$ cat config.mk
export PLATFORM = asap7
export DESIGN_NAME = jk_reg_bank
export DESIGN_NICKNAME = d
export VERILOG_FILES = /design/src/rtl/jk_pkg.sv /design/src/rtl/jk_cell.sv /design/src/rtl/jk_reg_bank.sv
export SDC_FILE = /design/constraint.sdc
export NUM_CORES = 1
export LEC_CHECK = 0
export BUFFER_PORTS_ARGS = -buffer_cell BUFx2_ASAP7_75t_R
export CAP_MARGIN = 25
export CORE_UTILIZATION = 45
export CORNER = WC
export CTS_BUF_LIST = BUFx8_ASAP7_75t_R
export DETAILED_ROUTE_END_ITERATION = 6
export GPL_TIMING_DRIVEN = 1
export PLACE_DENSITY = 0.83
export SKIP_LAST_GASP = 1
export SLEW_MARGIN = 30
export SYNTH_ARGS = -nofsm -noshare
export SYNTH_HDL_FRONTEND = slang
export SYNTH_SLANG_ARGS = --single-unit
$ cat constraint.sdc
# times in ps, capacitances in fF
create_clock -name clk -period 320 [get_ports clk]
set_input_delay 64 -clock clk [delete_from_list [all_inputs] [get_ports clk]]
set_output_delay 64 -clock clk [all_outputs]
set_load 0.5 [all_outputs]
$ cat src/rtl/jk_pkg.sv
// Shared JK encodings and next-state helper for the JK register bank.
package jk_pkg;

  localparam logic [1:0] JK_HOLD   = 2'b00;
  localparam logic [1:0] JK_RESET  = 2'b01;
  localparam logic [1:0] JK_SET    = 2'b10;
  localparam logic [1:0] JK_TOGGLE = 2'b11;

  function automatic logic jk_next(
    input logic q,
    input logic j,
    input logic k
  );
    logic r;
    r = q;
    case ({j, k})
      JK_HOLD:   r = q;
      JK_RESET:  r = 1'b0;
      JK_SET:    r = 1'b1;
      JK_TOGGLE: r = ~q;
      default:   r = q;
    endcase
    return r;
  endfunction

endpackage

$ cat src/rtl/jk_cell.sv
// Single-bit JK next-state block, gated by global enable and bit mask.
module jk_cell
  import jk_pkg::*;
(
  input  logic q,
  input  logic j,
  input  logic k,
  input  logic mask,
  input  logic en,
  output logic q_next
);

  assign q_next = (en & mask) ? jk_next(q, j, k) : q;

endmodule

$ cat src/rtl/jk_reg_bank.sv
// Bank of WIDTH JK flags with clear/load priority and a change pulse.
// Optional saturating change counter: define JK_REG_BANK_CHG_CNT_EN.
module jk_reg_bank
  import jk_pkg::*;
#(
  parameter int               WIDTH   = 8,
  parameter logic [WIDTH-1:0] RST_VAL = {WIDTH{1'b0}},
  parameter int               CNT_W   = 8
) (
  input  logic             clk,
  input  logic             rst_n,
  input  logic             en,
  input  logic             clr,
  input  logic             load,
  input  logic [WIDTH-1:0] load_data,
  input  logic [WIDTH-1:0] mask,
  input  logic [WIDTH-1:0] j,
  input  logic [WIDTH-1:0] k,
  output logic [WIDTH-1:0] q,
  output logic             changed,
  output logic [CNT_W-1:0] chg_cnt
);

  logic [WIDTH-1:0] q_jk;
  logic [WIDTH-1:0] q_next;
  logic             chg_pend;

  for (genvar i = 0; i < WIDTH; i++) begin : g_cell
    jk_cell u_cell (
      .q      (q[i]),
      .j      (j[i]),
      .k      (k[i]),
      .mask   (mask[i]),
      .en     (en),
      .q_next (q_jk[i])
    );
  end

  always_comb begin
    q_next = q_jk;
    if (clr)
      q_next = '0;
    else if (load)
      q_next = load_data;
  end

  // chg_pend holds the diff one edge so changed lands a cycle after q
  always_ff @(posedge clk or negedge rst_n) begin
    if (!rst_n) begin
      q        <= RST_VAL;
      chg_pend <= 1'b0;
      changed  <= 1'b0;
    end else begin
      q        <= q_next;
      chg_pend <= (q_next != q);
      changed  <= chg_pend;
    end
  end

`ifdef JK_REG_BANK_CHG_CNT_EN
  logic [CNT_W-1:0] cnt_r;

  always_ff @(posedge clk or negedge rst_n) begin
    if (!rst_n)
      cnt_r <= '0;
    else if (clr)
      cnt_r <= '0;
    else if (chg_pend && (cnt_r != {CNT_W{1'b1}}))
      cnt_r <= cnt_r + 1'b1;
  end

  assign chg_cnt = cnt_r;
`else
  assign chg_cnt = '0;
`endif

endmodule

==> results of run 1 <==
metrics by stage:
step | hold WS (ps) | utilization, % | cells | TNS (ps)
final | 6.45 | 63.7 | 245 | -26.8
after global routing | 9.06 | 63.7 | 245 | -32.9
after CTS | 8.55 | 63.6 | 245 | -22.3
after detailed placement | 72.8 | 61.0 | 238 | -42.8
after global placement | 69.3 | 61.0 | 238 | -37.3
after floorplan | 35.8 | - | 152 | -17.2
power by group:
group	total (mW)	switching [mW]	internal (mW)	leakage [nW]
Clock	0.0353	0.0105	0.0248	9.90
Sequential	0.0262	0.00209	0.0241	23.4
Combinational	0.0371	0.0174	0.0194	181
Total	0.0986	0.0300	0.0684	215
per-layer routing:
layer / up-vias / global-route usage, % / part of all wire, %
M1: 582 / - / -
M6: 0 / 0 / 0
M2: 742 / 16.0 / 34
M7: - / 0 / 0
M5: 0 / 2.74 / 5.7
M4: 26 / 3.82 / 14
M3: 100 / 15.9 / 46
what timing repair did:
action	in CTS	in global routing
hold buffers	0	0
hold endpoints to repair	0	0
setup buffers	4	0
pin swaps	1	3
setup endpoints to repair	3	2
gates resized for setup	0	2
state kept, by name, indices dropped and copies added (netlist names):
register  cells
chg_pend      1
q             8
changed       1
kinds of logic after synthesis:
| logic type | after synthesis | synth area share (%) |
|---|---|---|
| AND/OR/NAND/NOR | 48 | 29.2 |
| buffers and inverters | 42 | 20.5 |
| AO/OA/AOI/OAI | 34 | 25.0 |
| flip-flops | 10 | 24.7 |
| other | 2 | 0.571 |
cell usage in the layout, fill, tap and decap left out:
master	instances
BUFx2	63
INVx1	15
AND3x1	15
AND4x1	13
OAI21x1	12
DFFASRHQNx1	10
TIEHIx1	10
NOR2x1	8
TIELOx1	8
BUFx3	8
AO21x1	7
OR3x1	7
AOI21x1	6
INVx2	3
OA21x2	3
BUFx8	3
OA211x2	2
AND2x2	2
OR5x1	2
AO221x1	2
INVx5	1
AND5x1	1
AO32x1	1
AO222x2	1
layout make-up:
class | count | area, µm²
Timing Repair Buffer | 71 | 5.29
Clock buffer | 3 | 0.525
Inverter | 19 | 0.933
Sequential cell | 10 | 3.79
Tie cell | 18 | 0.787
Fill cell | 204 | 11.9
Tap cell | 42 | 1.22
Multi-Input combinational cell | 82 | 8.31
worst min-delay path by stage:
stage	end	slack, ps	cells after the start
after CTS	q[7]$_DFF_PN0_	9	1
after global routing	q[0]$_DFF_PN0_	9	1
after global placement	changed$_DFF_PN0_	69	1
after detailed placement	changed$_DFF_PN0_	73	1
after floorplan	changed$_DFF_PN0_	36	0
final	q[0]$_DFF_PN0_	6	1
worst reg2reg max path, delay by kind of cell (launching register included):
kind | cells | stage delay, ps
simple gates | 3 | 132
flops | 1 | 114
compound gates | 1 | 48
buf+inv | 1 | 45
==> impl_metrics.json, run 1 <==
{
  "worstPathMaxFanout": 4,
  "synth.most_common_cell": "BUFx2",
  "path_class": "reg -> reg",
  "required_ps": 372,
  "crit_buf_inv": 1,
  "cts.sinks": 10,
  "synth_top_cell_by_area": "DFFASRHQNx1",
  "synth_flop_cell": "DFFASRHQNx1",
  "path_cells": "BUFx3, AND4x1, OR5x1, AO221x1, OR3x1",
  "ir_drop_v": 0.00344,
  "synth.area.top_cells": "DFFASRHQNx1, OAI21x1, AND4x1, AND3x1, BUFx2",
  "cp.arrival_ps": 398,
  "violations": "negative setup slack",
  "setup_viol_count_final": 2,
  "dpl.hpwl_um": 315,
  "pre_cts_ws_ps": -42.8,
  "pwr_density_cell_nw_per_um2": 4720,
  "cp-start-kind": "register",
  "drv_cap": 0,
  "total_power_mw": 0.0986,
  "cp-startpoint": "q[4]$_DFF_PN0_",
  "slew_headroom_pct": 76.2,
  "drc": 0,
  "grtUsageTotal_pct": 7.84,
  "r2r-start": "q[4]$_DFF_PN0_",
  "worst-path-stages": 5,
  "drtPass1Iterations": 2,
  "ys_seq_area_share_pct": 24.7,
  "die_w_um": 7.84,
  "diodes": 0,
  "cp_slowest_cell": "DFFASRHQNx1",
  "cts-buffers-inserted": 3,
  "fmax_mhz": 2890,
  "port_buffers": 45,
  "cpPeakStageDelay_ps": 114,
  "hold_viol": 0,
  "drt_iter0_drc": 28,
  "clk_latency_ps": 59,
  "drive_above_1_share_pct": 42.4,
  "post-route-min-period_ps": 346,
  "critPathTopFamily": "simple AND/OR/NAND/NOR gates",
  "worst_slack_ps": -25.9,
  "cts_max_level": 1,
  "finalCritPeriodShare_pct": 108,
  "worstSetupEndpoint": "chg_pend$_DFF_PN0_",
  "die_area_um2": 61.4,
  "rsz0062_at_grt": "yes",
  "grt_pass1_wl_um": 617,
  "cts_tree": "done",
  "slew_viol_final": 0,
  "routed_via_density": 5.92,
  "r2r-end": "chg_pend$_DFF_PN0_",
  "end_kind": "register",
  "hold_class": "in -> async",
  "synth-seq-cells": 10,
  "reg2reg_depth": 5,
  "core_um2": 32.8,
  "wl_m4_um": 50,
  "leakage_nw": 215,
  "yosys_warnings": 1,
  "syn_area_um2": 15.3,
  "r2r_setup_slack_ps": -26,
  "row_count": 21,
  "route.m3.wl_um": 171,
  "routedWlPerCell_um": 1.51,
  "cts.clk_slew.worst_paths_ps": 17,
  "ys_async_sr_fraction_pct": 100,
  "layout.nets": 242,
  "yosys.area.top_type_share_pct": 24.7,
  "grt_max_degree": 21,
  "first_global_vias": 1452,
  "synth_common_cells": "BUFx2, AND3x1, INVx1",
  "clk_path_buf_depth": 2,
  "outcome": "finished with violations",
  "synth_area_per_cell_um2": 0.113,
  "wl_m2_um": 127,
  "gr-total-overflow": 0,
  "ant_nets": 0,
  "worst_pin_slew_ps": 76.2,
  "start_util_pct": 46.8,
  "place_congestion": 0.509,
  "ys_types": 26,
  "netlist_instances": 136,
  "synthToLayoutAreaGrowth_pct": 36.2,
  "totalWireLength_um": 370,
  "routed-via-count": 1450,
  "placed_area_um2": 20.0,
  "io_pins": 54,
  "dieHeight_um": 7.84,
  "final_area_um2": 20.9,
  "root_buffer": "BUFx8",
  "fin_skew_ps": 1.60
}
Power figures use the tool's default switching activity.
==> run 2: changes to the inputs <==
--- a/config.mk
+++ b/config.mk
@@ -7,12 +7,11 @@
 export LEC_CHECK = 0
 export BUFFER_PORTS_ARGS = -buffer_cell BUFx2_ASAP7_75t_R
 export CAP_MARGIN = 25
-export CORE_UTILIZATION = 45
+export CORE_UTILIZATION = 44
 export CORNER = WC
-export CTS_BUF_LIST = BUFx8_ASAP7_75t_R
 export DETAILED_ROUTE_END_ITERATION = 6
 export GPL_TIMING_DRIVEN = 1
-export PLACE_DENSITY = 0.83
+export PLACE_DENSITY = 0.82
 export SKIP_LAST_GASP = 1
 export SLEW_MARGIN = 30
 export SYNTH_ARGS = -nofsm -noshare
==> run 2 against run 1 <==
  * The flow still finishes with violations (negative setup slack)
  * Hold slack got worse by 1.4 ps
  * Clock power shrank 52%
  * Via count rose by 0.28%
  * Global-route usage decreased by 0.14 points
  * Count of clock-buffer cells in the layout is the same
  * Critical path depth did not move
  * Worst setup slack worse by 9.2 ps
  * Combinational power down 2%
  * Flip-flop and latch count unchanged
  * Critical path type unchanged
  * Critical endpoint unchanged
  * Largest power group unchanged
==> impl_metrics.json, run 2 (synthesis gave the netlist of run 1 again) <==
{
  "row_count": 21,
  "grt_pass1_wl_um": 607,
  "worst_slack_ps": -35.1,
  "gr-usage-m2_pct": 15.0,
  "top_usage_layer": "M3",
  "final_common_cell": "BUFx2",
  "drv_cap": 0,
  "synthToLayoutAreaGrowth_pct": 33.0,
  "cts.sinks": 10,
  "worst_pin_slew_ps": 85.4,
  "cp-start-kind": "register",
  "post-route-min-period_ps": 355,
  "cp.arrival_ps": 407,
  "slew_headroom_pct": 73.3,
  "layout.nets": 239,
  "wl_m4_um": 51,
  "root_buffer": "BUFx2",
  "cts.clk_slew.worst_paths_ps": 30,
  "port_buffers": 45,
  "gr-total-overflow": 0,
  "cts-buffers-inserted": 3,
  "final_cell_mix": "BUFx2, INVx1, AND3x1",
  "fin_skew_ps": 3.54,
  "postCtsHoldBufs": 0,
  "cts_max_level": 1,
  "die_w_um": 7.90,
  "grtUsageTotal_pct": 7.70,
  "hold_class": "in -> async",
  "drc": 0,
  "start_util_pct": 46.3,
  "setup_viol_count_final": 2,
  "end_kind": "register",
  "clk_latency_ps": 58,
  "die_area_um2": 62.4,
  "grt_use_m4_pct": 3.86,
  "first_global_vias": 1477,
  "place_congestion": 0.531,
  "use_m3_pct": 16.3,
  "setup_tns_ps": -45.5,
  "final_cells": 242,
  "core_um2": 33.1,
  "grt_max_degree": 22,
  "dieHeight_um": 7.90,
  "drtPass1Iterations": 2,
  "dpl.hpwl_um": 314,
  "dp_cells": 239,
  "ir_drop_v": 0.00306,
  "clk_path_buf_depth": 2,
  "cts_tree": "done",
  "path_class": "reg -> reg",
  "route.m3.wl_um": 177,
  "pwr_density_cell_nw_per_um2": 3910,
  "rsz0062_at_grt": "yes",
  "leakage_nw": 203,
  "largestRegisters": "q: 8 flops, changed: 1 flops, chg_pend: 1 flops",
  "fmax_mhz": 2820,
  "slew_viol_final": 0,
  "routed-via-count": 1454,
  "totalWireLength_um": 369,
  "whs_ps": 5.09,
  "diodes": 0,
  "outcome": "finished with violations",
  "io_pins": 54,
  "routedWlPerCell_um": 1.52,
  "required_ps": 372,
  "routed_via_density": 6.01,
  "hold_viol": 0,
  "violations": "negative setup slack",
  "worstPathMaxFanout": 5,
  "ant_nets": 0,
  "drt_iter0_drc": 35,
  "largest_register_ff_count": 8,
  "top_register": "q",
  "wl_m2_um": 120,
  "pre_cts_ws_ps": -47.6,
  "finalCritPeriodShare_pct": 111,
  "drive_above_1_share_pct": 41.5
}
==> run 2: metrics by stage <==
stage	instance area, µm²	power (mW)	util, %
6_report	20.4	0.0797	61.6
5_1_grt	20.4	0.0823	61.6
4_1_cts	20.4	0.0797	61.6
3_5_place_dp	20.1	0.0626	60.8
3_3_place_gp	20.1	0.0619	60.8
2_1_floorplan	16.0	0.0518	-
==> run 2: final cells by class <==
| cell class | instances | area, µm² |
|---|---|---|
| Fill cell | 208 | 12.7 |
| Tie cell | 18 | 0.787 |
| Tap cell | 42 | 1.22 |
| Sequential cell | 10 | 3.79 |
| Clock buffer | 3 | 0.219 |
| Inverter | 19 | 0.933 |
| Timing Repair Buffer | 68 | 5.12 |
| Multi-Input combinational cell | 82 | 8.31 |
==> run 2: final timing paths <==
kind                                     from                 end  slack (ps)  depth (start not counted)
hold reg to reg            chg_pend$_DFF_PN0_   changed$_DFF_PN0_          69                          1
setup / recovery               q[4]$_DFF_PN0_  chg_pend$_DFF_PN0_         -35                          5
hold / removal                          rst_n      q[7]$_DFF_PN0_           5                          1
min in group clk                 load_data[4]      q[4]$_DFF_PN0_          57                          2
max in group asynchronous               rst_n      q[2]$_DFF_PN0_         291                          1
setup reg to reg               q[4]$_DFF_PN0_  chg_pend$_DFF_PN0_         -35                          5
==> run 2: report_power, final <==
| group | leakage, nW | internal, mW | switching (mW) |
|---|---|---|---|
| Clock | 2.83 | 0.00750 | 0.00960 |
| Sequential | 23.4 | 0.0240 | 0.00215 |
| Combinational | 177 | 0.0190 | 0.0172 |
| Total | 203 | 0.0505 | 0.0290 |
==> run 2: what timing repair did <==
item	CTS	global route
endpoints found under the hold margin	0	0
setup endpoints to repair	3	2
setup buffers	1	0
gates resized for setup	2	0
pin swaps	0	0
==> run 2: worst max-delay path, stage by stage, from the launching register on <==
cell	delay, ps
DFFASRHQNx1	123
AND4x1	43
AND4x1	25
OR5x1	68
AO221x1	49
OR3x1	42
==> run 2: metal layers <==
layer / part of all wire, % / vias up
M4: 14 / 24
M6: 0 / 0
M7: 0 / -
M1: - / 576
M3: 48 / 97
M2: 33 / 757
M5: 5.4 / 0
==> run 3: changes to the inputs <==
--- a/config.mk
+++ b/config.mk
@@ -12,6 +12,7 @@
 export DETAILED_ROUTE_END_ITERATION = 6
 export GPL_TIMING_DRIVEN = 1
 export PLACE_DENSITY = 0.82
+export SKIP_CTS_REPAIR_TIMING = 1
 export SKIP_LAST_GASP = 1
 export SLEW_MARGIN = 30
 export SYNTH_ARGS = -nofsm -noshare
==> constraint.sdc (replaced) <==
# times in ps, capacitances in fF
create_clock -name clk -period 320 [get_ports clk]
set_input_delay 80 -clock clk [delete_from_list [all_inputs] [get_ports clk]]
set_output_delay 80 -clock clk [all_outputs]
set_load 0.5 [all_outputs]
==> run 3 against run 2 <==
  * The flow still finishes with violations (negative setup slack)
  * Worst setup slack better by 6.5 ps
  * Power rose by 15%
  * Non-clock buffer count increased by 12
  * First-iteration DRC count fell by 43%
  * Sequential share of layout area fell by 0.96 points
  * Count of clock-buffer cells in the layout rose by 1
  * Routed wire length increased by 1.6%
  * Clock power grew 54%
  * Critical path type unchanged
==> impl_metrics.json, run 3 (synthesis gave the netlist of run 1 again) <==
{
  "outcome": "finished with violations",
  "violations": "negative setup slack",
  "diodes": 0,
  "cpPeakStageDelay_ps": 121,
  "grtUsageTotal_pct": 7.55,
  "ant_nets": 0,
  "die_w_um": 7.90,
  "dieHeight_um": 7.90,
  "cpMostUsedCell": "AND4x1",
  "first_global_vias": 1428,
  "start_util_pct": 46.3,
  "totalWireLength_um": 375,
  "clk_latency_ps": 58,
  "row_count": 21,
  "worstPathMaxFanout": 5,
  "post-route-min-period_ps": 349,
  "drt_iter0_drc": 20,
  "top_register": "q",
  "layout.nets": 251,
  "largestRegisters": "q: 8 flops, changed: 1 flops, chg_pend: 1 flops",
  "pwr_density_cell_nw_per_um2": 4270,
  "grt_pass1_wl_um": 589,
  "drive_above_1_share_pct": 45.1,
  "dpl.hpwl_um": 311,
  "cts.sinks": 10,
  "setup_tns_ps": -72.5,
  "finalCritPeriodShare_pct": 109,
  "seqCellArea_um2": 3.79,
  "cts-buffers-inserted": 3,
  "cp_slowest_cell": "DFFASRHQNx1",
  "worst_pin_slew_ps": 82.0,
  "core_um2": 33.1,
  "final_cells": 255,
  "final_cell_mix": "BUFx2, INVx1, AND3x1",
  "port_buffers": 45,
  "fmax_mhz": 2870,
  "dp_cells": 240,
  "synthToLayoutAreaGrowth_pct": 40.2,
  "cts_max_level": 1,
  "root_buffer": "BUFx2",
  "die_area_um2": 62.4,
  "drc": 0,
  "worst_slack_ps": -28.6,
  "io_pins": 54,
  "hold_viol": 0,
  "path_cells": "AND4x1, AND4x1, OR5x1, AO221x1, OR3x1",
  "r2r-start": "q[4]$_DFF_PN0_",
  "gr-total-overflow": 0,
  "place_congestion": 0.528,
  "fin_skew_ps": 2.12,
  "hold_class": "in -> async",
  "num-fill-cells": 197,
  "routedWlPerCell_um": 1.47,
  "slew_headroom_pct": 74.4,
  "leakage_nw": 224,
  "cp.arrival_ps": 407,
  "r2r_setup_slack_ps": -29,
  "setup_viol_count_final": 3,
  "grt_max_degree": 22,
  "clk_path_buf_depth": 2,
  "drv_cap": 0,
  "cp-start-kind": "register",
  "utilization_pct": 65.0,
  "total_power_mw": 0.0918,
  "required_ps": 378,
  "cts.clk_slew.worst_paths_ps": 34,
  "routed_via_density": 5.85,
  "routed-via-count": 1492,
  "pre_cts_ws_ps": -62.3,
  "largest_register_ff_count": 8,
  "ir_drop_v": 0.00283,
  "reg2reg_depth": 5,
  "rsz0062_at_grt": "yes",
  "final_common_cell": "BUFx2",
  "drtPass1Iterations": 2,
  "r2r-end": "chg_pend$_DFF_PN0_",
  "path_class": "reg -> reg",
  "multiInputGateArea_um2": 8.31,
  "end_kind": "register",
  "slew_viol_final": 0,
  "cts_tree": "done"
}
[run 3: power breakdown]
group	total, mW	internal, mW	switching, mW	leakage, nW
clock	0.0264	0.0156	0.0108	6.13
combinational	0.0397	0.0212	0.0183	194
sequential	0.0257	0.0239	0.00170	23.4
[run 3: how the worst max path moves through the flow]
stage	from	endpoint	slack, ps
after detailed placement	clr	chg_pend$_DFF_PN0_	-62
after CTS	q[4]$_DFF_PN0_	chg_pend$_DFF_PN0_	-31
after floorplan	q[4]$_DFF_PN0_	chg_pend$_DFF_PN0_	-17
final	q[4]$_DFF_PN0_	chg_pend$_DFF_PN0_	-29
after global placement	clr	chg_pend$_DFF_PN0_	-57
after global routing	q[4]$_DFF_PN0_	chg_pend$_DFF_PN0_	-35
[run 3: routing by layer]
layer / GRT usage [%] / vias to the layer above / wire [µm]
M5: 3.29 / 0 / 20
M2: 15.0 / 760 / 124
M3: 15.0 / 108 / 176
M1: - / 601 / -
M6: 0 / 0 / 0
M4: 3.93 / 23 / 53
M7: 0 / - / 0
[run 3: per-stage QoR]
step,hold WS [ps],cell area (µm²)
final,17.4,21.5
after global routing,17.6,21.5
after CTS,18.0,20.6
after detailed placement,73.2,20.2
after global placement,71.9,20.2
after floorplan,51.8,16.0
[run 3: area by class of cell]
cell class / instances / area share, %
Tie cell: 18 / 3.66
Multi-Input combinational cell: 82 / 38.7
Tap cell: 42 / 5.70
Inverter: 19 / 4.34
Timing Repair Buffer: 80 / 28.2
Clock buffer: 4 / 1.83
Sequential cell: 10 / 17.6
[run 3: critical path: cells and delay by family (launching register included)]
kind	cells	cell delay (ps)
flops	1	121
compound gates	1	48
simple gates	4	177
